## src/rtl/xyz_pkg.sv

```systemverilog
// Shared types, constants and coefficient lookup for the RGB->XYZ sequencer.
// Coefficients are stored in Q0.12 and rescaled to the instance's COEF_FRAC.
package xyz_pkg;

    typedef enum logic [1:0] {
        IDLE = 2'd0,
        MAC  = 2'd1,
        DONE = 2'd2
    } state_t;

    localparam int                STEP_W    = 4;
    localparam int                COEF_Q    = 12;
    localparam logic [STEP_W-1:0] LAST_STEP = STEP_W'(8);

    // Coefficient for one MAC step: rows X,Y,Z in order, columns R,G,B within a row.
    function automatic logic [31:0] coef_scaled(input logic [STEP_W-1:0] step, input int frac);
        logic [31:0] base;
        case (step)
            4'd0:    base = 32'd1679;
            4'd1:    base = 32'd1475;
            4'd2:    base = 32'd737;
            4'd3:    base = 32'd860;
            4'd4:    base = 32'd2908;
            4'd5:    base = 32'd295;
            4'd6:    base = 32'd78;
            4'd7:    base = 32'd492;
            4'd8:    base = 32'd3891;
            default: base = 32'd0;
        endcase
        if (frac >= COEF_Q) begin
            return base << (frac - COEF_Q);
        end
        return base >> (COEF_Q - frac);
    endfunction

    // Colour channel used by a step: 0=R, 1=G, 2=B.
    function automatic logic [1:0] step_col(input logic [STEP_W-1:0] step);
        case (step)
            4'd0, 4'd3, 4'd6: return 2'd0;
            4'd1, 4'd4, 4'd7: return 2'd1;
            default:          return 2'd2;
        endcase
    endfunction

    // Output row a step contributes to: 0=X, 1=Y, 2=Z.
    function automatic logic [1:0] step_row(input logic [STEP_W-1:0] step);
        case (step)
            4'd0, 4'd1, 4'd2: return 2'd0;
            4'd3, 4'd4, 4'd5: return 2'd1;
            default:          return 2'd2;
        endcase
    endfunction

endpackage

```

## src/rtl/xyz_mac.sv

```systemverilog
// Shared multiply-accumulate for the XYZ sequencer: 8-bit pixel times unsigned
// Q0.COEF_FRAC coefficient, registered accumulator, rounded row result.
// XYZ_SATURATE_EN defined: row result clamps to 255; otherwise the rounded
// value is truncated to OUT_W bits.
module xyz_mac #(
    parameter int COEF_FRAC = 12,
    parameter int OUT_W     = 9
) (
    input  logic                 clk,
    input  logic                 rst_n,
    input  logic                 en,
    input  logic                 clr,
    input  logic [7:0]           pix,
    input  logic [COEF_FRAC-1:0] coef,
    output logic [OUT_W-1:0]     result
);

    localparam int               PROD_W = 8 + COEF_FRAC;
    localparam int               ACC_W  = 10 + COEF_FRAC;
    localparam int               RES_W  = ACC_W - COEF_FRAC;
    localparam logic [ACC_W-1:0] ROUND  = ACC_W'(1) << (COEF_FRAC - 1);

    logic [PROD_W-1:0] prod;
    logic [ACC_W-1:0]  acc_q;
    logic [ACC_W-1:0]  sum;

    assign prod = PROD_W'(pix) * PROD_W'(coef);
    // clr starts a new row, so the product replaces rather than adds to the old total.
    assign sum  = (clr ? '0 : acc_q) + ACC_W'(prod);

    // Accumulator register, advanced once per enabled step.
    always_ff @(posedge clk) begin
        // NOTE: sequential state uses <= so every register samples pre-edge values.
        if (!rst_n) begin
            acc_q <= '0;
        end else if (en) begin
            acc_q <= sum;
        end
    end

`ifdef XYZ_SATURATE_EN
    logic [RES_W-1:0] row_val;

    assign row_val = RES_W'((sum + ROUND) >> COEF_FRAC);
    assign result  = (row_val > RES_W'(255)) ? OUT_W'(255) : OUT_W'(row_val[7:0]);
`else
    assign result  = OUT_W'((sum + ROUND) >> COEF_FRAC);
`endif

endmodule

```

## src/rtl/xyz_convert_sequencer.sv

```systemverilog
// RGB->XYZ converter controller: captures one pixel, runs nine coefficient
// products through a single xyz_mac, then holds X/Y/Z until out_ready.
// Optional XYZ_SATURATE_EN clamps each row to 255 (handled inside xyz_mac).
module xyz_convert_sequencer
    import xyz_pkg::*;
#(
    parameter int COEF_FRAC = 12,
    parameter int OUT_W     = 9
) (
    input  logic             Clk,
    input  logic             Reset_n,
    input  logic             in_valid,
    output logic             in_ready,
    input  logic [7:0]       R_in,
    input  logic [7:0]       G_in,
    input  logic [7:0]       B_in,
    output logic             out_valid,
    input  logic             out_ready,
    output logic [OUT_W-1:0] X,
    output logic [OUT_W-1:0] Y,
    output logic [OUT_W-1:0] Z,
    output logic             busy
);

    state_t                 state_q;
    state_t                 state_d;
    logic [STEP_W-1:0]      step_q;
    logic [7:0]             r_q;
    logic [7:0]             g_q;
    logic [7:0]             b_q;
    logic [7:0]             pix;
    logic [COEF_FRAC-1:0]   coef;
    logic [1:0]             col;
    logic [1:0]             row;
    logic                   mac_en;
    logic                   mac_clr;
    logic                   row_end;
    logic [OUT_W-1:0]       row_res;
    logic [OUT_W-1:0]       x_q;
    logic [OUT_W-1:0]       y_q;
    logic [OUT_W-1:0]       z_q;

    assign col     = step_col(step_q);
    assign row     = step_row(step_q);
    assign coef    = COEF_FRAC'(coef_scaled(step_q, COEF_FRAC));
    assign mac_clr = (col == 2'd0);
    assign row_end = mac_en && (col == 2'd2);

    // State register.
    always_ff @(posedge Clk) begin
        if (!Reset_n) begin
            state_q <= IDLE;
        end else begin
            state_q <= state_d;
        end
    end

    // Next-state and handshake/control decode.
    always_comb begin
        // NOTE: every output gets a default first so no path leaves one unassigned (no latch).
        state_d  = state_q;
        in_ready = 1'b0;
        mac_en   = 1'b0;
        case (state_q)
            IDLE: begin
                in_ready = 1'b1;
                if (in_valid) begin
                    state_d = MAC;
                end
            end
            MAC: begin
                mac_en = 1'b1;
                if (step_q == LAST_STEP) begin
                    state_d = DONE;
                end
            end
            DONE: begin
                if (out_ready) begin
                    state_d = IDLE;
                end
            end
            default: state_d = IDLE;
        endcase
    end

    // Step counter: walks 0..8 while in MAC, parked at 0 otherwise.
    always_ff @(posedge Clk) begin
        if (!Reset_n) begin
            step_q <= '0;
        end else if (state_q == MAC && step_q != LAST_STEP) begin
            step_q <= step_q + STEP_W'(1);
        end else begin
            step_q <= '0;
        end
    end

    // Pixel capture on the accept edge.
    always_ff @(posedge Clk) begin
        // NOTE: pixel registers carry no reset; they are always loaded before the MAC reads them.
        if (state_q == IDLE && in_valid) begin
            r_q <= R_in;
            g_q <= G_in;
            b_q <= B_in;
        end
    end

    // Channel select for the current step.
    always_comb begin
        pix = r_q;
        case (col)
            2'd1:    pix = g_q;
            2'd2:    pix = b_q;
            default: pix = r_q;
        endcase
    end

    xyz_mac #(
        .COEF_FRAC (COEF_FRAC),
        .OUT_W     (OUT_W)
    ) u_mac (
        .clk    (Clk),
        .rst_n  (Reset_n),
        .en     (mac_en),
        .clr    (mac_clr),
        .pix    (pix),
        .coef   (coef),
        .result (row_res)
    );

    // Output registers, each written on the last step of its row.
    always_ff @(posedge Clk) begin
        if (!Reset_n) begin
            x_q <= '0;
            y_q <= '0;
            z_q <= '0;
        end else if (row_end) begin
            case (row)
                2'd0:    x_q <= row_res;
                2'd1:    y_q <= row_res;
                default: z_q <= row_res;
            endcase
        end
    end

    assign X         = x_q;
    assign Y         = y_q;
    assign Z         = z_q;
    assign out_valid = (state_q == DONE);
    assign busy      = (state_q != IDLE);

endmodule
```

## config.mk

```make
export PLATFORM = ihp-sg13g2
export DESIGN_NAME = xyz_convert_sequencer
export DESIGN_NICKNAME = d
export VERILOG_FILES = /design/src/rtl/xyz_pkg.sv /design/src/rtl/xyz_mac.sv /design/src/rtl/xyz_convert_sequencer.sv
export SDC_FILE = /design/constraint.sdc
export NUM_CORES = 1
export LEC_CHECK = 0
export BUFFER_PORTS_ARGS = -buffer_cell sg13g2_buf_1
export CELL_PAD_IN_SITES_DETAIL_PLACEMENT = 1
export CELL_PAD_IN_SITES_GLOBAL_PLACEMENT = 2
export CORE_ASPECT_RATIO = 0.7
export CORE_MARGIN = 24
export CORE_UTILIZATION = 44
export DETAILED_ROUTE_END_ITERATION = 12
export GPL_TIMING_DRIVEN = 0
export PLACE_DENSITY = 0.89
export SYNTH_ARGS = -nofsm -noshare
export SYNTH_HDL_FRONTEND = slang
export SYNTH_HIERARCHICAL = 1
export SYNTH_SLANG_ARGS = --single-unit
export TNS_END_PERCENT = 30
```

## constraint.sdc

```tcl
create_clock -name Clk -period 6.4 [get_ports Clk]
set_clock_uncertainty 0.05 [all_clocks]
set_input_delay 1.28 -clock Clk [delete_from_list [all_inputs] [get_ports Clk]]
set_output_delay 1.28 -clock Clk [all_outputs]
set_load 0.02 [all_outputs]
```

==> summary.md, run 1 <==
| Metric | Value |
|---|---|
| Worst setup path startpoint | step_q[1] |
| Chip width | 289 um |
| Iteration-0 DRC Markers | 508 |
| Diode count | 0 |
| Share of Yosys cell area claimed by the top area cell type | between 20% and 30% |
| Count of final setup violators | 0 |
| TNS Setup | 0 ns |
| HPWL after detailed placement | roughly 37000 um |
| Critical Path AT | around 6 ns |
| Ports | 58 |
| Sink Count | 90 |
| Max Freq | 0.176 GHz |
| Post-Syn Instances | between 1000 and 1500 |
| GRT Total Usage | 9.23% |
| Initial Utilization | roughly 46% |
| R2R cell count | 32 |
| Tap cells | 0 |
| RSZ-0062 raised after global routing | false |
| Yosys cell types | 39 |
| Status | finished, violations left |
| Gr ovfl total | 0 |
| WHS | 0.254 ns |
| Vias/cell | 6.19 |
| Top post-synthesis cells by area | dfrbpq_1, xnor2_1, nand2_1, mux2_1, o21ai_1 |
| Max-fanout violation count | 1 |
| Final number of max-transition violations | 0 |
| Root buf cell | buf_8 |
| CP required | 6.54 ns |
| CP endpoint | Z[8] |
| Row count | 43 |
| Worst reg2reg setup slack | 0.70 ns |
| Synth Register Bits | 90 |
| Top cells by count, synth | nand2_1, xnor2_1, o21ai_1, dfrbpq_1, nor2_1 |
| Ratio of cells with drive above 1 in the final layout | under 10% |
| I/O Buffers | 57 |
| Final WL | 44500 um |
| Pre-CTS setup slack | 0.467 ns |
| Core box area | 0.0391 mm2 |
| Final hold violations | 0 |
| Routed wl Metal3 | 21500 um |
| Nets | 1571 |
| Top-count cell post-synth | nand2_1 |
| Routability cong. | 0.496 |
| PnR worst setup slack | 0.703 ns |
| H-tree lvl count | 4 |
| Top_reg_cell synth | dfrbpq_1 |
| Synthesis Warnings | 4 |
| Worst hold stages | 2 |
| Drt pass-1 iters | 5 |
| Placed Area | 0.0194 mm2 |
| Max Root-Sink Buffers | 2 |
| Initial antenna violation count | 0 |
| Routed Metal2 length | around 21000 um |
| Maximum net fanout on the critical path | 8 |
| Layout area overhead | 13.2% |
| Die height | 216 um |
| Seq/Total Area, Yosys | between 20% and 30% |
| Failing checks | max-fanout violations |
| CP startpoint kind | flop |
| Post-route ant nets | 0 |
| Final min period | ~5.7 ns |
| RR Startpoint | step_q[1] |
| Headroom to the max-slew limit | 77.5% |
| Max_cap viols | 0 |
| Vias in the first global route | around 10000 |
| CTS tree | done |
| Clock transition at the registers of the reported paths | 0.03 ns |
| Via count | 9578 |
| R2R Path End | Z[8] |
| CP peak stage delay | 0.39 ns |
| Crit share post-route | 89.0% |
| First-pass GRT wire length | 68700 um |
| Fin area | 0.0202 mm2 |
| Hold Crit Class | reg -> reg |
| Clock latency on the worst-skew pair | 0.30 ns |
| Worst Max-Slew Pin Slew | ~0.56 ns |
| Area leader, netlist | dfrbpq_1 |
| DRC viols | 0 |
| Mapped cell area | approximately 0.018 mm2 |
| Die area | 0.0625 mm2 |
| Crit. End Element | flop |
| Detail Route Metal4 WL | around 1400 um |
| CP Class | reg -> reg |
| Largest net degree at the start of global routing | 17 |
| Worst path slowest cell | nor2b_1 |
| WL per Instance | 28.8 um |
| Highest metal layer with signal wires | Metal5 |
| Num CTS Buffers | 17 |
| Mean Syn Cell Area | between 10 and 15 um2 |
| Post-CTS Hold Fix Bufs | 0 |
[placed cells by master (no fill, tap or decap), types with 9 or more instances in the layout]
cell type / Yosys / layout
a21o_1: 20 / 20
a21oi_1: 74 / 74
a221oi_1: 25 / 25
a22oi_1: 40 / 40
and2_1: 62 / 62
and3_1: 9 / 9
buf_1: 22 / 149
buf_16: 2 / 18
buf_2: 24 / 25
buf_4: 18 / 18
buf_8: 29 / 30
dfrbpq_1: 90 / 90
inv_1: 24 / 30
mux2_1: 65 / 65
nand2_1: 178 / 178
nand2_2: 10 / 10
nand2b_1: 34 / 34
nand3_1: 24 / 24
nand3b_1: 9 / 9
nand4_1: 35 / 35
nor2_1: 77 / 77
nor2b_1: 34 / 34
nor3_1: 25 / 25
o21ai_1: 109 / 109
or2_1: 18 / 18
or3_1: 12 / 12
tiehi: 2 / 90
xnor2_1: 142 / 142
xor2_1: 58 / 58
[stage by stage]
step           util (%)  std cells
2_1_floorplan         -       1396
3_3_place_gp       48.3       1453
3_5_place_dp       49.6       1522
4_1_cts            51.6       1545
5_1_grt            51.6       1547
6_report           51.6       1547
[metal layers]
layer / vias to the layer above / global-route usage (%)
Metal2: 4430 / 21.0
Metal5: - / 0.0651
Metal3: 218 / 16.2
Metal1: 4926 / -
Metal4: 4 / 0.0884
[repair_timing]
item	in CTS	in global routing
hold endpoints to repair	0	0
setup buffers	0	2
resized for setup	0	0
setup endpoints to repair	0	6
[state kept, by name, indices dropped and copies added (netlist names)]
name         flops
r_q              8
g_q              8
state_q          2
b_q              8
Z                9
Y                9
step_q           4
coef            12
u_mac/acc_q     21
X                9
[worst max-delay path, delay by kind of cell, from the launching register on]
kind	cells	cell delay, ns
AND/OR/NAND/NOR	6	1.34
flip-flops	1	0.20
XOR/XNOR	6	1.14
multiplexers	1	0.15
AO/OA/AOI/OAI	10	1.33
buffers and inverters	9	1.40
[kinds of logic after synthesis]
group                     after synthesis  share of synthesized area (%)
AOI/OAI and AO/OA                     278                           16.0
xor gates and xnor gates              200                           16.3
buffers and inverters                 120                           8.70
DFF                                    90                           24.7
muxes                                  65                           6.61
other                                   2                         0.0814
and+or+nand+nor                       553                           27.6
[worst min path at each step]
stage / from / endpoint / slack [ns]
floorplan: u_mac/acc_q[3] / u_mac/acc_q[3] / 0.23
global placement: u_mac/acc_q[6] / u_mac/acc_q[6] / 0.24
detailed placement: u_mac/acc_q[6] / u_mac/acc_q[6] / 0.25
CTS: u_mac/acc_q[6] / u_mac/acc_q[6] / 0.26
global route: u_mac/acc_q[15] / u_mac/acc_q[15] / 0.27
finish: u_mac/acc_q[3] / u_mac/acc_q[3] / 0.25
[final cells by class]
| cell class | count | area [um2] |
|---|---|---|
| Timing Repair Buffer | 128 | 931 |
| Buffer | 95 | 1410 |
| Inverter | 25 | 138 |
| Sequential cell | 90 | 4410 |
| Clock buffer | 17 | 749 |
| Fill cell | 2874 | 18900 |
| Multi-Input combinational cell | 1096 | 11900 |
| Clock inverter | 6 | 32.7 |
| Tie cell | 90 | 653 |
Power of run 1 is left out: the tool's default activity adds up to more than one toggle a clock period on the data nets, which glitch-free logic cannot reach.
==> run 2, diff against run 1 <==
--- a/config.mk
+++ b/config.mk
@@ -10,10 +10,11 @@
 export CELL_PAD_IN_SITES_GLOBAL_PLACEMENT = 2
 export CORE_ASPECT_RATIO = 0.7
 export CORE_MARGIN = 24
-export CORE_UTILIZATION = 44
+export CORE_UTILIZATION = 42
+export CTS_BUF_LIST = sg13g2_buf_4
 export DETAILED_ROUTE_END_ITERATION = 12
 export GPL_TIMING_DRIVEN = 0
-export PLACE_DENSITY = 0.89
+export PLACE_DENSITY = 0.86
 export SYNTH_ARGS = -nofsm -noshare
 export SYNTH_HDL_FRONTEND = slang
 export SYNTH_HIERARCHICAL = 1
==> constraint.sdc (replaced) <==
create_clock -name Clk -period 5.7 [get_ports Clk]
set_clock_uncertainty 0.05 [all_clocks]
set_input_delay 1.14 -clock Clk [delete_from_list [all_inputs] [get_ports Clk]]
set_output_delay 1.14 -clock Clk [all_outputs]
set_load 0.02 [all_outputs]
==> run 2 against run 1 <==
The flow still finishes with violations (max-fanout violations); non-clock buffer count grew 19; wire length is 0.44% higher; final cell count grew 1.2%; fmax grew 8.9%; worst setup slack lost 0.24 ns; final area down 1.5%; critical path type unchanged; global-route usage shrank 0.25 points; via count is 0.17% lower; clock-buffer cell count is the same; first-iteration DRC count is 4.9% lower.
==> summary.md, run 2 (synthesized netlist as in run 1, its figures left out) <==
| Metric | Value |
|---|---|
| Status | finished, violations left |
| Failing checks | max-fanout violations |
| Clock transition at the registers of the reported paths | approximately 0.050 ns |
| Count of final setup violators | 0 |
| Iteration-0 DRC Markers | about 480 |
| Tap cells | 0 |
| Post-CTS Hold Fix Bufs | 0 |
| CTS tree | done |
| Routability cong. | slightly below 0.5 |
| Commonest cells after routing, fill and taps aside | nand2_1, buf_1, xnor2_1 |
| DRC viols | 0 |
| Clock latency on the worst-skew pair | 0.31 ns |
| CP peak stage delay | 0.38 ns |
| CP startpoint kind | flop |
| CP Class | reg -> reg |
| Core box area | 0.0410 mm2 |
| Drt pass-1 iters | 4 |
| Die height | around 220 um |
| Sink Count | 90 |
| Worst Max-Slew Pin Slew | about 0.41 ns |
| Root buf cell | buf_4 |
| Flip-flop count of the largest register after layout | 21 |
| Final min period | 5.23 ns |
| R2R cell count | 31 |
| Gr ovfl total | 0 |
| Final number of max-transition violations | 0 |
| Vias in the first global route | 10263 |
| Via count | 9562 |
| Largest net degree at the start of global routing | 17 |
| Max-fanout violation count | 1 |
| Layout area overhead | 11.5% |
| WL per Instance | 28.5 um |
| Headroom to the max-slew limit | 83.5% |
| Maximum net fanout on the critical path | 8 |
| I/O Buffers | 57 |
| Critical Path AT | 5.37 ns |
| Final hold violations | 0 |
| Post-route ant nets | 0 |
| Vias/cell | 6.11 |
| Crit. End Element | flop |
| Max Root-Sink Buffers | 2 |
| Commonest non-fill, non-tap cell in the layout | nand2_1 |
| Max_cap viols | 0 |
| Top reg by flops | u_mac/acc_q |
| Chip width | roughly 300 um |
| Num CTS Buffers | 17 |
| Ports | 58 |
| Initial antenna violation count | 0 |
| CP required | between 5 and 6 ns |
| First-pass GRT wire length | about 70000 um |
| Crit share post-route | between 90% and 100% |
| Final WL | approximately 45000 um |
| Initial Utilization | a little over two fifths |
| Worst hold stages | 2 |
| Max Freq | 0.191 GHz |
| Diode count | 0 |
| HPWL after detailed placement | approximately 37000 um |
| Row count | 44 |
| WHS | 0.265 ns |
| Hold Crit Class | reg -> reg |
| GRT Total Usage | 8.98% |
| Ratio of cells with drive above 1 in the final layout | 9.45% |
| Worst path slowest cell | a221oi_1 |
| Die area | 0.0649 mm2 |
| H-tree lvl count | 4 |
| Filler cells | approximately 3000 |
| Nets | 1590 |
| Finished Core Util | 48.5% |
==> run 2: cell types whose count changed in the layout (fill, tap and decap cells not counted), sizes merged <==
cell,delta
buf,+19
==> run 2: through the flow <==
stage               worst slack [ns]  setup TNS [ns]  std cells  area, um2
floorplan                       1.83               0       1396      18500
global placement               0.487               0       1453      18900
detailed placement            -0.376           -3.16       1522      19400
CTS                           0.0162               0       1553      19700
global route                 -0.0402         -0.0933       1566      19900
finish                         0.467               0       1566      19900
==> run 2: layout make-up <==
type | instances | area [um2] | share of cell area [%]
Multi-Input combinational cell | 1096 | 11900 | 59.7
Sequential cell | 90 | 4410 | 22.2
Buffer | 95 | 1420 | 7.12
Timing Repair Buffer | 147 | 1110 | 5.57
Tie cell | 90 | 653 | 3.29
Clock buffer | 17 | 247 | 1.24
Inverter | 25 | 138 | 0.694
Clock inverter | 6 | 32.7 | 0.164
==> run 2: what timing repair did <==
| item | 4_1_cts | 5_1_grt |
|---|---|---|
| endpoints found under the setup margin | 12 | 27 |
| pin swaps | 5 | 10 |
| gates resized for setup | 0 | 20 |
| setup buffers | 8 | 13 |
| endpoints found under the hold margin | 0 | 0 |
==> run 2: per-layer routing <==
metal	vias up	share of wire, %	wire length (um)	global-route usage (%)
Metal1	4982	-	-	-
Metal4	4	2.2	1000	0
Metal5	-	0.094	42	0
Metal3	183	49	21800	16.1
Metal2	4393	49	21900	20.1
==> run 2: worst max-delay path: cells and delay by family (launching register included) <==
kind            cells  cell delay [ns]
compound gates      8             1.30
xor+xnor            5             1.05
buf+inv             9             1.17
flops               1             0.22
mux                 2             0.34
simple gates        7             0.97
==> run 2: path summary, 6_finish.rpt <==
| kind | startpoint | end | slack (ns) |
|---|---|---|---|
| setup / recovery | step_q[1] | Y[8] | 0.47 |
| hold / removal | u_mac/acc_q[7] | u_mac/acc_q[7] | 0.26 |
| setup reg to reg | step_q[1] | Y[8] | 0.47 |
| hold reg to reg | u_mac/acc_q[7] | u_mac/acc_q[7] | 0.26 |
Power of run 2 is left out for the same reason.
==> run 3, diff against run 2 <==
--- a/config.mk
+++ b/config.mk
@@ -10,11 +10,11 @@
 export CELL_PAD_IN_SITES_GLOBAL_PLACEMENT = 2
 export CORE_ASPECT_RATIO = 0.7
 export CORE_MARGIN = 24
-export CORE_UTILIZATION = 42
-export CTS_BUF_LIST = sg13g2_buf_4
+export CORE_UTILIZATION = 41
+export CTS_BUF_LIST = sg13g2_buf_4 sg13g2_buf_8 sg13g2_buf_16
 export DETAILED_ROUTE_END_ITERATION = 12
 export GPL_TIMING_DRIVEN = 0
-export PLACE_DENSITY = 0.86
+export PLACE_DENSITY = 0.9
 export SYNTH_ARGS = -nofsm -noshare
 export SYNTH_HDL_FRONTEND = slang
 export SYNTH_HIERARCHICAL = 1
==> run 3 against run 2 <==
The flow still finishes with violations (max-fanout violations); critical endpoint is now Z[8]; core utilization shrank 0.38 points; highest routed layer unchanged; fmax shrank 1.0%; worst setup slack lost 0.053 ns; via count is essentially flat; sequential share of layout area shrank 0.57 points; hold slack lost 0.0067 ns.
==> summary.md, run 3 (synthesized netlist as in run 1, its figures left out) <==
| Metric | Value |
|---|---|
| Num CTS Buffers | 17 |
| Chip width | 297 um |
| Max Root-Sink Buffers | 2 |
| Gr ovfl total | 0 |
| Die area | roughly 0.066 mm2 |
| Count of final setup violators | 0 |
| Max_cap viols | 0 |
| GRT Total Usage | under 10% |
| CP required | 5.83 ns |
| Max-fanout violation count | 1 |
| Ports | 58 |
| Final number of max-transition violations | 0 |
| Post-route ant nets | 0 |
| Core box area | 0.0424 mm2 |
| Final hold violations | 0 |
| Worst path slowest cell | a221oi_1 |
| WL per Instance | ~29 um |
| Drt pass-1 iters | 5 |
| DRC viols | 0 |
| Largest net degree at the start of global routing | 17 |
| Status | finished, violations left |
| Hold Crit Class | reg -> reg |
| Tap cells | 0 |
| Ratio of cells with drive above 1 in the final layout | 9.38% |
| I/O Buffers | 57 |
| First-pass GRT wire length | 69000 um |
| Commonest non-fill, non-tap cell in the layout | nand2_1 |
| Root buf cell | buf_8 |
| Critical Path AT | 5.41 ns |
| Crit path top cell by count | buf_2 |
| Row count | 45 |
| Initial antenna violation count | 0 |
| Routability cong. | 0.497 |
| Vias/cell | 6.10 |
| Maximum net fanout on the critical path | 8 |
| Crit. End Element | flop |
| Worst Max-Slew Pin Slew | between 0.3 and 0.4 ns |
| CP Class | reg -> reg |
| Sink Count | 90 |
| CP startpoint kind | flop |
| Top reg by flops | u_mac/acc_q |
| Layout area overhead | 14.4% |
| Diode count | 0 |
| Commonest cells after routing, fill and taps aside | nand2_1, buf_1, xnor2_1 |
| HPWL after detailed placement | 36800 um |
| Headroom to the max-slew limit | a little under nine tenths |
| Vias in the first global route | ~10000 |
| CTS tree | done |
| Clock transition at the registers of the reported paths | 0.03 ns |
| Clock latency on the worst-skew pair | 0.30 ns |
| H-tree lvl count | 4 |
| Crit share post-route | 92.7% |
| Final min period | 5.29 ns |
| PnR worst setup slack | around 0.41 ns |
| Nets | 1591 |
| CP peak stage delay | 0.26 ns |
| Iteration-0 DRC Markers | ~330 |
| Max Freq | 0.189 GHz |
| Final WL | 44900 um |
| Via count | 9556 |
| Failing checks | max-fanout violations |
| Pre-CTS setup slack | -0.171 ns |
| Flip-flop count of the largest register after layout | 21 |
| Die height | 222 um |
| Initial Utilization | 42.1% |
[run 3: changes by cell type in the layout (fill, tap and decap cells not counted), sizes merged]
cell	before	now
buf	259	260
[run 3: area by class of cell]
cell class                 count  area [um2]
multi-input combinational   1096       11900
buffer                        95        1410
fill                        3106       22000
clock buffer                  17         749
tie                           90         653
clock inverter                 6        32.7
inverter                      25         138
sequential                    90        4410
timing repair buffer         148        1130
[run 3: worst max-delay path: cells and delay by family, from the launching register on]
kind            cells  cell delay, ns
simple gates       10            1.40
compound gates      9            1.31
xor+xnor            3            0.49
buf+inv            11            1.53
mux                 1            0.15
flops               1            0.22
[run 3: what timing repair did]
action,4_1_cts,5_1_grt
setup buffers,4,18
gates resized for setup,0,18
setup endpoints to repair,12,20
hold buffers,0,0
pin swaps,0,12
[run 3: worst paths after layout]
kind                         from  cells past startpoint  slack (ns)               to
hold reg to reg   u_mac/acc_q[14]                      2        0.26  u_mac/acc_q[14]
setup reg to reg        step_q[1]                     34        0.41             Z[8]
hold / removal    u_mac/acc_q[14]                      2        0.26  u_mac/acc_q[14]
setup / recovery        step_q[1]                     34        0.41             Z[8]
[run 3: through the flow]
| step | area [um2] | hold WS (ns) | utilization (%) | instances | setup TNS, ns |
|---|---|---|---|---|---|
| floorplan | 18500 | 0.229 | - | 1396 | 0 |
| global placement | 18900 | 0.247 | 44.6 | 1453 | 0 |
| detailed placement | 19400 | 0.252 | 45.7 | 1522 | -1.05 |
| CTS | 20200 | 0.261 | 47.7 | 1549 | 0 |
| global route | 20400 | 0.278 | 48.1 | 1567 | -0.140 |
| finish | 20400 | 0.258 | 48.1 | 1567 | 0 |
[run 3: metal layers]
layer   routed length, um  track usage (%)
Metal2              22100             20.3
Metal3              21800             15.6
Metal4                967            0.112
Metal5                 26                0
Power of run 3 is left out for the same reason.
